--- config.mk ---
export PLATFORM = asap7
export DESIGN_NAME = framebuffer_arbiter
export DESIGN_NICKNAME = d
export VERILOG_FILES = /design/src/rtl/framebuffer_arbiter.sv
export SDC_FILE = /design/constraint.sdc
export NUM_CORES = 1
export LEC_CHECK = 0
export CORE_UTILIZATION = 55
export CORNER = BC
export CTS_CLUSTER_DIAMETER = 10
export DETAILED_ROUTE_END_ITERATION = 6
export DONT_BUFFER_PORTS = 1
export PLACE_DENSITY = 0.86
export SLEW_MARGIN = 20
export SYNTH_ARGS = -nofsm -noshare
export SYNTH_HDL_FRONTEND = slang
export SYNTH_SLANG_ARGS = --single-unit
export TNS_END_PERCENT = 5
--- constraint.sdc ---
# times in ps, capacitances in fF
create_clock -name CLK -period 230 [get_ports CLK]
set_input_delay 46 -clock CLK [delete_from_list [all_inputs] [get_ports CLK]]
set_output_delay 46 -clock CLK [all_outputs]
set_load 2 [all_outputs]
--- src/rtl/framebuffer_arbiter.sv ---
// Frame-buffer port arbiter: round-robin sharing of one pixel port between a CPU
// requester and a rectangle fill engine that scans in raster order.
module framebuffer_arbiter #(
    parameter int unsigned X_MAX = 159,
    parameter int unsigned Y_MAX = 119
) (
    input  logic        CLK,
    input  logic        RESET,
    input  logic        CPU_REQ,
    input  logic        CPU_WE,
    input  logic [14:0] CPU_ADDR,
    input  logic        CPU_WDATA,
    output logic        CPU_GNT,
    output logic        CPU_RDATA,
    output logic        CPU_RVALID,
    input  logic        FILL_START,
    input  logic [7:0]  FILL_X0,
    input  logic [7:0]  FILL_X1,
    input  logic [6:0]  FILL_Y0,
    input  logic [6:0]  FILL_Y1,
    input  logic        FILL_VALUE,
    input  logic        FILL_ABORT,
    output logic        FILL_BUSY,
    output logic        FILL_DONE,
    output logic [14:0] FB_ADDR,
    output logic        FB_DATA_IN,
    output logic        FB_WE,
    input  logic        FB_DATA_OUT
);

    localparam logic [7:0] X_LAST = 8'(X_MAX);
    localparam logic [6:0] Y_LAST = 7'(Y_MAX);

    typedef enum logic {
        ST_IDLE = 1'b0,
        ST_FILL = 1'b1
    } state_t;

    state_t      state_r;
    state_t      state_nxt_s;

    logic [7:0]  x0_r;
    logic [7:0]  x1_r;
    logic [7:0]  x_r;
    logic [6:0]  y1_r;
    logic [6:0]  y_r;
    logic        val_r;
    logic        last_cpu_r;

    logic [14:0] fb_addr_r;
    logic        fb_data_r;
    logic        fb_we_r;
    logic        cpu_gnt_r;
    logic        cpu_rvalid_r;
    logic        cpu_rdata_r;
    logic        fill_busy_r;
    logic        fill_done_r;
    logic        rd_pend1_r;
    logic        rd_pend2_r;

    logic [7:0]  x1_clip_s;
    logic [6:0]  y1_clip_s;
    logic        empty_s;
    logic        start_ok_s;
    logic        start_empty_s;
    logic        fill_req_s;
    logic        gnt_cpu_s;
    logic        gnt_fill_s;
    logic        last_pix_s;

    // Command decode, round-robin arbitration and next-state logic
    always_comb begin
        x1_clip_s     = (FILL_X1 > X_LAST) ? X_LAST : FILL_X1;
        y1_clip_s     = (FILL_Y1 > Y_LAST) ? Y_LAST : FILL_Y1;
        empty_s       = (FILL_X0 > x1_clip_s) || (FILL_Y0 > y1_clip_s);
        start_ok_s    = (state_r == ST_IDLE) && FILL_START && !empty_s;
        start_empty_s = (state_r == ST_IDLE) && FILL_START && empty_s;
        // An abort withdraws the fill from arbitration on the very edge it is seen.
        fill_req_s    = (state_r == ST_FILL) && !FILL_ABORT;
        last_pix_s    = (x_r == x1_r) && (y_r == y1_r);

        if (CPU_REQ && fill_req_s) begin
            gnt_cpu_s  = !last_cpu_r;
            gnt_fill_s = last_cpu_r;
        end else begin
            gnt_cpu_s  = CPU_REQ;
            gnt_fill_s = fill_req_s;
        end

        state_nxt_s = state_r;
        case (state_r)
            ST_IDLE: begin
                if (start_ok_s) begin
                    state_nxt_s = ST_FILL;
                end else begin
                    state_nxt_s = ST_IDLE;
                end
            end
            ST_FILL: begin
                if (FILL_ABORT) begin
                    state_nxt_s = ST_IDLE;
                end else if (gnt_fill_s && last_pix_s) begin
                    state_nxt_s = ST_IDLE;
                end else begin
                    state_nxt_s = ST_FILL;
                end
            end
            default: state_nxt_s = ST_IDLE;
        endcase
    end

    // FSM state register
    always_ff @(posedge CLK or negedge RESET) begin
        if (!RESET) begin
            state_r <= ST_IDLE;
        end else begin
            state_r <= state_nxt_s;
        end
    end

    // Fill rectangle latch and raster scan position
    always_ff @(posedge CLK or negedge RESET) begin
        if (!RESET) begin
            x0_r  <= 8'd0;
            x1_r  <= 8'd0;
            x_r   <= 8'd0;
            y1_r  <= 7'd0;
            y_r   <= 7'd0;
            val_r <= 1'b0;
        end else if (start_ok_s) begin
            x0_r  <= FILL_X0;
            x1_r  <= x1_clip_s;
            x_r   <= FILL_X0;
            y1_r  <= y1_clip_s;
            y_r   <= FILL_Y0;
            val_r <= FILL_VALUE;
        end else if (gnt_fill_s) begin
            if (x_r == x1_r) begin
                x_r <= x0_r;
                y_r <= y_r + 7'd1;
            end else begin
                x_r <= x_r + 8'd1;
            end
        end
    end

    // Frame-buffer port drive, grant/status pulses and round-robin pointer
    always_ff @(posedge CLK or negedge RESET) begin
        if (!RESET) begin
            fb_addr_r   <= 15'd0;
            fb_data_r   <= 1'b0;
            fb_we_r     <= 1'b0;
            cpu_gnt_r   <= 1'b0;
            fill_busy_r <= 1'b0;
            fill_done_r <= 1'b0;
            last_cpu_r  <= 1'b1;
        end else begin
            if (gnt_cpu_s) begin
                fb_addr_r <= CPU_ADDR;
                fb_data_r <= CPU_WDATA;
                fb_we_r   <= CPU_WE;
            end else if (gnt_fill_s) begin
                fb_addr_r <= {y_r, x_r};
                fb_data_r <= val_r;
                fb_we_r   <= 1'b1;
            end else begin
                fb_we_r   <= 1'b0;
            end
            if (gnt_cpu_s) begin
                last_cpu_r <= 1'b1;
            end else if (gnt_fill_s) begin
                last_cpu_r <= 1'b0;
            end
            cpu_gnt_r   <= gnt_cpu_s;
            fill_busy_r <= (state_nxt_s == ST_FILL);
            fill_done_r <= start_empty_s || (gnt_fill_s && last_pix_s);
        end
    end

    // CPU read return: RAM answers one cycle after the address, captured one cycle later
    always_ff @(posedge CLK or negedge RESET) begin
        if (!RESET) begin
            rd_pend1_r   <= 1'b0;
            rd_pend2_r   <= 1'b0;
            cpu_rvalid_r <= 1'b0;
            cpu_rdata_r  <= 1'b0;
        end else begin
            rd_pend1_r   <= gnt_cpu_s && !CPU_WE;
            rd_pend2_r   <= rd_pend1_r;
            cpu_rvalid_r <= rd_pend2_r;
            if (rd_pend2_r) begin
                cpu_rdata_r <= FB_DATA_OUT;
            end
        end
    end

    assign FB_ADDR    = fb_addr_r;
    assign FB_DATA_IN = fb_data_r;
    assign FB_WE      = fb_we_r;
    assign CPU_GNT    = cpu_gnt_r;
    assign CPU_RVALID = cpu_rvalid_r;
    assign CPU_RDATA  = cpu_rdata_r;
    assign FILL_BUSY  = fill_busy_r;
    assign FILL_DONE  = fill_done_r;

endmodule

---- Word-level counts from Yosys, hierarchy flattened ----
Index checks and enable logic that the tools add are counted.
storage, ports and cells
  logic and storage cells ................. 66
  ROM bits ................................ 0
  memories ................................ 0
  bits in writable memories ............... 0
  flip-flop bits (word level) ............. 64
  input port bits ......................... 54
  latch bits .............................. 0
  output and inout bits ................... 22
operators by class
  reductions and logical operators ........ 18
  equal/unequal tests ..................... 2
  shift operators ......................... 0
  $add $sub $neg .......................... 2
  bitwise operators ....................... 1
  multiply operators ...................... 0
  multiplexer cells ....................... 22
  div/mod/pow operators ................... 0
  magnitude comparators ................... 4
operators with widths
  operator                                     count
  two-way mux 8 bit                            4
  two-way mux 15 bit                           2
  two-way mux 7 bit                            4
  two-way mux 1 bit                            11
  adder 8 x 1 -> 8 bit, second input constant  1
  == test 8 bit                                1
  > comparator 8 bit                           1
  > comparator 8 bit, second input constant    1
  logical AND 1 bit                            8
  adder 7 x 1 -> 7 bit, second input constant  1
  == test 7 bit                                1
  > comparator 7 bit                           1
  > comparator 7 bit, second input constant    1
  nonzero test 2 bit                           3
  logical NOT 1 bit                            4
  logical OR 1 bit                             2
  case mux 1 bit (2 select lines)              1
  AND reduction 2 bit                          1
  inverter 1 bit                               1

---- Logic depth before layout (Yosys ltp) ----
Gate-level depths: netlist of run 1.
  depth in word-level cells ............... 8
  depth in mapped cells ................... 10
  depth with buffers taken out ............ 7

---- Worst setup path after synthesis of run 1 ----
No wires, ideal clock.
  kind .................................... input to register
  from .................................... input port FILL_X1[5]
  to ...................................... register x_r[1]
  path buffers ............................ 3
  stages .................................. 10
  setup slack ............................. -24.7 ps
  setup time .............................. 14.8 ps
  data required time ...................... 215.2 ps
  arrival ................................. 239.9 ps
  cell sequence ........................... BUFx4f -> OAI21x1 -> AND4x1 -> AO211x2 -> AO32x1 -> AO22x2 -> BUFx6f -> AO21x2 -> BUFx6f -> AO221x2
between the ends
  word-level cells in the longest chain between the ends .. 7
  elaborated cells between the ends (all ways) .. 8
  classes of those cells .................. order compare (2); mux (2); reduce/logical (4)
RTL lines
  what                                                     line  RTL
  from (decl)                                              18    input logic [7:0] FILL_X1,
  > comparator 8 bit                                       73    x1_clip_s = (FILL_X1 > X_LAST) ? X_LAST : FILL_X1;
  two-way mux 8 bit (*)                                    73
  > comparator 8 bit (*)                                   75    empty_s = (FILL_X0 > x1_clip_s) || (FILL_Y0 > y1_clip_s);
  logical OR 1 bit (*)                                     75
  logical NOT 1 bit (*)                                    76    start_ok_s = (state_r == ST_IDLE) && FILL_START && !empty_s;
  logical AND 1 bit (*)                                    76
  two-way mux 8 bit or nonzero test 2 bit (tied branches)  -
  to (signal assigned)                                     139   x_r <= x0_r;
  to (signal assigned)                                     142   x_r <= x_r + 8'd1;
  to (decl)                                                44    logic [7:0] x_r;
Mark *: on every way between the ends. The rest lies on a longest branch, timed or not.
A chain may end at the register's enable or synchronous reset.

---- Worst setup path in the final report of run 1 ----
  from .................................... register x_r[0]
  to ...................................... register y_r[6]
between the ends
  word-level cells in the longest chain between the ends .. 3
RTL lines
  what                           line  RTL
  == test 8 bit                  138   if (x_r == x1_r) begin
  nonzero test 2 bit (no line)   -
  AND reduction 2 bit (no line)  -
  to (signal assigned)           140   y_r <= y_r + 7'd1;
  to (decl)                      46    logic [6:0] y_r;
No other way between the ends.

==> results of run 1 <==
layout make-up:
type | count | area, um2 | area share (%)
timing repair buffer | 39 | 3.88 | 5.45
clock inverter | 5 | 0.437 | 0.615
sequential | 64 | 24.3 | 34.1
multi-input combinational | 260 | 32.6 | 45.8
inverter | 82 | 3.59 | 5.04
tie | 64 | 2.80 | 3.93
clock buffer | 11 | 1.33 | 1.86
tap | 78 | 2.27 | 3.20
worst paths after layout:
path / startpoint / cells after the start / slack (ps) / endpoint
setup / recovery: x_r[0]$_DFFE_PN0P_ / 7 / 6 / y_r[6]$_DFFE_PN0P_
hold / removal: CPU_ADDR[8] / 1 / 5 / FB_ADDR[8]$_DFFE_PN0P_
setup reg to reg: x_r[0]$_DFFE_PN0P_ / 7 / 6 / y_r[6]$_DFFE_PN0P_
hold reg to reg: rd_pend1_r$_DFF_PN0_ / 1 / 32 / rd_pend2_r$_DFF_PN0_
max in group asynchronous: RESET / 1 / 113 / last_cpu_r$_DFFE_PN1P_
min in group asynchronous: RESET / 1 / 41 / FB_ADDR[1]$_DFFE_PN0P_
report_power, final:
part           internal (uW)  switching (uW)
registers                570             104
logic                    438             322
clock network            156             165
total                   1160             592
registers in the layout (all words and copies together) (netlist names):
register	cells
CPU_RVALID	1
x1_r	8
CPU_RDATA	1
FB_DATA_IN	1
CPU_GNT	1
x_r	8
y1_r	7
rd_pend1_r	1
last_cpu_r	1
val_r	1
FB_WE	1
x0_r	8
rd_pend2_r	1
y_r	7
FB_ADDR	15
FILL_BUSY	1
FILL_DONE	1
synth_stat cells (5+ instances only):
master	n
AO221x1	9
AOI211x1	8
XNOR2x2	20
OAI21x1	15
OR2x2	11
NAND2x1	9
OR3x1	9
DFFASRHQNx1	64
BUFx3	5
OA21x2	22
BUFx2	13
AND3x1	12
AND4x1	5
XOR2x2	10
NOR2x1	6
AO211x2	23
AO21x1	36
AND2x2	17
INVx1	82
AO32x1	15
metal layers:
metal  share of wire, %  global-route usage, %
M7                    0                      0
M6                    0                      0
M5                  3.7                   2.84
M4                   12                   3.31
M3                   49                   18.5
M2                   36                   20.2
repair_timing:
item / 4_1_cts / 5_1_grt
hold endpoints to repair: 67 / 0
endpoints found under the setup margin: 0 / 1
setup buffers: 0 / 2
hold buffers: 4 / 0
critical path, cell delays in order, from the launching register on:
cell         delay [ps]
DFFASRHQNx1          55
XNOR2x2              27
AND4x1               24
NAND2x1              12
OR3x1                29
OR3x1                26
XNOR2x2              22
OA21x2               15
metrics by stage:
stage	hold WS [ps]	util, %	instance area [um2]	setup TNS, ps	power, uW
final	4.55	63.5	71.2	0	1760
after global routing	1.28	63.5	71.2	0	1810
after CTS	2.04	63.4	71.0	0	1740
after detailed placement	31.8	61.5	68.9	-706	1420
after global placement	31.4	61.5	68.9	-541	1400
after floorplan	20.2	-	66.0	-536	1340
cell families after synthesis:
kind of cell / Yosys count / synth area share [%]
buffers and inverters: 107 / 9.53
AND/OR/NAND/NOR: 79 / 11.7
other: 1 / 0.0695
flip-flops: 64 / 38.6
adder cells (fa/ha/maj): 1 / 0.209
XOR/XNOR: 30 / 7.65
AO/OA/AOI/OAI: 150 / 32.2
==> flow_metrics.env, run 1 <==
export IMPL_wirelength_um=1200
export IMPL_cellPowerDensity_mw_per_mm2=24700
export IMPL_grt_pass1_vias=4028
export IMPL_cp_data_arrival_time_ps=258
export IMPL_via_per_inst=7.06
export IMPL_syn_to_final_growth_pct=13.1
export IMPL_ir_worst_vdd_mv=9.39
export IMPL_setup_ws_ps=6.11
export IMPL_ioPinCount=76
export IMPL_cts_resized=0
export IMPL_finalHoldViolCount=0
export IMPL_cp_required_ps=264
export IMPL_nNetsFinal=574
export IMPL_numCtsBuffers=9
export IMPL_clk_pin_slew_worst_paths_ps=17
export IMPL_diodes=0
export IMPL_yosysTopAreaCell="DFFASRHQNx1"
export IMPL_finalSetupViolCount=0
export IMPL_stdcell_count=603
export IMPL_synth_area_um2=62.9
export IMPL_most_common_layout_cells="INVx1, DFFASRHQNx1, TIEHIx1"
export IMPL_nFillCells=565
export IMPL_die_x_um=12.7
export IMPL_min_period_over_period_pct=97.3
export IMPL_ys_warn_count=1
export IMPL_first_pass_iters=4
export IMPL_rows=39
export IMPL_clockRootBuffer="BUFx4"
export IMPL_track_usage_pct=9.16
export IMPL_overflow=0
export IMPL_cap_violations=0
export IMPL_cts_max_path_buffers=2
export IMPL_ys_flop_type="DFFASRHQNx1"
export IMPL_via_count=4260
export IMPL_rsz0062_at_grt="false"
export IMPL_layout_drive_gt1_share_pct=33.3
export IMPL_grt_pass1_wl_um=1930
export IMPL_worst_slew_pin_slew_ps=210
export IMPL_first_iter_violations=127
export IMPL_die_area_um2=161
export IMPL_dr_wl_m3_um=587
export IMPL_path_max_fanout=5
export IMPL_wl_m2_um=428
export IMPL_synth_seq_cells=64
export IMPL_post_drt_wl_per_cell_um=1.99
export IMPL_coreArea_um2=112
export IMPL_dp_slack_ps=-26.3
export IMPL_yosysSeqAreaShare_pct=38.6
export IMPL_route_detailed_drc=0
export IMPL_cts_sinks=64
export IMPL_syn_instance_count=432
export IMPL_final_common_cell="INVx1"
export IMPL_wl_m4_um=139
export IMPL_yosysTopAreaCellShare_pct=38.6
export IMPL_synth_area_leaders="DFFASRHQNx1, AO211x2, INVx1"
export IMPL_synth_cell_types=42
export IMPL_fin_skew_ps=3.31
export IMPL_cp_start_kind="flip-flop"
export IMPL_ys_async_sr_fraction_pct=100
export IMPL_place_congestion=0.568
export IMPL_slew_headroom_pct=34.4
export IMPL_cts_tree="built"
export IMPL_syn_area_per_cell_um2=0.146
export IMPL_hold_path_class="in2reg"
export IMPL_clock_latency_ps=47
export IMPL_portBuffers=0
export IMPL_ant_nets=0
export IMPL_status="completed"
export IMPL_htreeDepth=3
export IMPL_cellLeakagePower_uw=0.0350
export IMPL_grt_max_degree=65
export IMPL_dp_hpwl_um=949
export IMPL_period_needed_ps=224
export IMPL_crit_type="reg2reg"
export IMPL_slew_violations=0
export IMPL_worstSetupEndpointType="flip-flop"
export IMPL_initial_core_util_pct=56.1
export IMPL_die_height_um=12.7
export IMPL_fmax_mhz=4470
export IMPL_dp_cells=581
No activity file was read; power rests on OpenSTA's default activity.
==> run 2: changes to the inputs <==
CELL_PAD_IN_SITES_DETAIL_PLACEMENT = 0   (was default)
CELL_PAD_IN_SITES_GLOBAL_PLACEMENT = 2   (was default)
CORE_UTILIZATION = 39   (was 55)
PLACE_DENSITY = 0.89   (was 0.86)
==> run 2 against run 1 <==
Effect of this change: non-clock buffer count fell by 1; global-route usage fell by 2.2 points; sequential share of layout area fell by 0.32 points; highest routed layer unchanged.
==> flow_metrics.env, run 2 (synthesis gave the netlist of run 1 again) <==
export IMPL_grt_pass1_vias=3757
export IMPL_path_max_fanout=5
export IMPL_grt_pass1_wl_um=1910
export IMPL_whs_endpoint="rd_pend1_r$_DFF_PN0_"
export IMPL_numCtsBuffers=9
export IMPL_cts_max_path_buffers=2
export IMPL_dp_cells=595
export IMPL_die_height_um=14.7
export IMPL_cts_sinks=64
export IMPL_hold_path_startpoint="CPU_REQ"
export IMPL_cp_data_arrival_time_ps=256
export IMPL_reg2regPathDepth=7
export IMPL_status="completed"
export IMPL_regToRegEndpoint="y_r[6]$_DFFE_PN0P_"
export IMPL_post_drt_wl_per_cell_um=1.97
export IMPL_slew_violations=0
export IMPL_hold_depth=1
export IMPL_cts_tree="built"
export IMPL_clk_pin_slew_worst_paths_ps=15
export IMPL_ant_nets=0
export IMPL_fin_skew_ps=2.86
export IMPL_stdcell_count=616
export IMPL_fmax_mhz=4480
export IMPL_hold_ws_ps=3.04
export IMPL_die_x_um=14.7
export IMPL_coreArea_um2=157
export IMPL_cellLeakagePower_uw=0.0353
export IMPL_clockRootBuffer="BUFx4"
export IMPL_htreeDepth=3
export IMPL_crit_type="reg2reg"
export IMPL_wirelength_um=1210
export IMPL_first_pass_iters=3
export IMPL_dp_hpwl_um=954
export IMPL_via_per_inst=6.76
export IMPL_first_iter_violations=90
export IMPL_syn_to_final_growth_pct=14.2
export IMPL_worstSetupEndpointType="flip-flop"
export IMPL_via_count=4163
export IMPL_slew_headroom_pct=36.2
export IMPL_cap_violations=0
export IMPL_nNetsFinal=573
export IMPL_most_common_layout_cells="INVx1, DFFASRHQNx1, TIEHIx1"
export IMPL_cp_start_kind="flip-flop"
export IMPL_rsz0062_at_grt="false"
export IMPL_diodes=0
export IMPL_min_period_over_period_pct=96.9
export IMPL_finalSetupViolCount=0
export IMPL_ir_worst_vdd_mv=4.96
export IMPL_worst_slew_pin_slew_ps=204
export IMPL_r2r_slack_ps=7
export IMPL_clock_latency_ps=46
export IMPL_rows=46
export IMPL_portBuffers=0
export IMPL_place_congestion=0.552
export IMPL_final_common_cell="INVx1"
export IMPL_overflow=0
export IMPL_ioPinCount=76
export IMPL_largest_reg_flops=15
export IMPL_route_detailed_drc=0
export IMPL_cellPowerDensity_mw_per_mm2=24900
export IMPL_cts_resized=0
export IMPL_grt_max_degree=65
export IMPL_reg2reg_from="x_r[0]$_DFFE_PN0P_"
export IMPL_die_area_um2=216
export IMPL_cp_required_ps=263
export IMPL_period_needed_ps=223
export IMPL_layout_drive_gt1_share_pct=33.2
export IMPL_hold_path_class="in2reg"
export IMPL_track_usage_pct=6.96
export IMPL_initial_core_util_pct=40.1
export IMPL_finalHoldViolCount=0
## run 2: changes by cell type in the layout (fill, tap and decap cells not counted), sizes merged
cell,change
INV,-4
BUF,+3
## run 2: power breakdown
part / switching [uW] / leakage (uW) / internal (uW) / total, uW
Sequential: 100 / 0.00747 / 571 / 671
Clock: 149 / 0.00161 / 207 / 356
Combinational: 320 / 0.0262 / 441 / 760
## run 2: layout make-up
cell class | instances | area (um2)
fill | 802 | 85.1
multi-input combinational | 260 | 32.6
sequential | 64 | 24.3
timing repair buffer | 38 | 3.91
inverter | 82 | 3.59
tie | 64 | 2.80
tap | 92 | 2.68
clock buffer | 15 | 1.92
clock inverter | 1 | 0.0729
## run 2: stage by stage
| stage | setup slack, ps | cell area [um2] | TNS [ps] | power [uW] | utilization [%] |
|---|---|---|---|---|---|
| 2_1_floorplan | -19.7 | 66.0 | -536 | 1340 | - |
| 3_3_place_gp | -23.5 | 69.5 | -717 | 1420 | 44.3 |
| 3_5_place_dp | -26.3 | 69.5 | -822 | 1430 | 44.3 |
| 4_1_cts | 6.44 | 71.7 | 0 | 1790 | 45.7 |
| 5_1_grt | 0.580 | 71.8 | 0 | 1850 | 45.8 |
| 6_report | 7.03 | 71.8 | 0 | 1790 | 45.8 |
## run 2: routing by layer
layer  up-vias  track usage (%)  routed length (um)
M1        1608                -                   -
M6           0                0                   0
M4          43             2.07                 121
M5           0             3.20                  63
M2        2278             17.2                 505
M7           -                0                   0
M3         234             12.0                 520
## run 2: repair_timing
| item | 4_1_cts | 5_1_grt |
|---|---|---|
| endpoints found under the setup margin | 0 | 1 |
| endpoints found under the hold margin | 66 | 1 |
| setup buffers | 0 | 1 |
| hold buffers | 3 | 1 |
## run 2: worst max-delay path by stage
stage                             from                  to  slack [ps]  cells past startpoint
floorplan                   FILL_X1[6]  x_r[1]$_DFFE_PN0P_         -20                     10
global placement            FILL_Y1[5]  x_r[1]$_DFFE_PN0P_         -24                      7
detailed placement          FILL_Y1[5]  x_r[2]$_DFFE_PN0P_         -26                      8
CTS                 x_r[0]$_DFFE_PN0P_  y_r[6]$_DFFE_PN0P_           6                      7
global route        x_r[0]$_DFFE_PN0P_  y_r[6]$_DFFE_PN0P_         0.6                      7
finish              x_r[0]$_DFFE_PN0P_  y_r[6]$_DFFE_PN0P_           7                      7
## run 2: critical path, cell delays in order, from the launching register on
cell         delay, ps
DFFASRHQNx1         54
XNOR2x2             27
AND4x1              24
NAND2x1             12
OR3x1               29
OR3x1               26
XNOR2x2             22
OA21x2              15
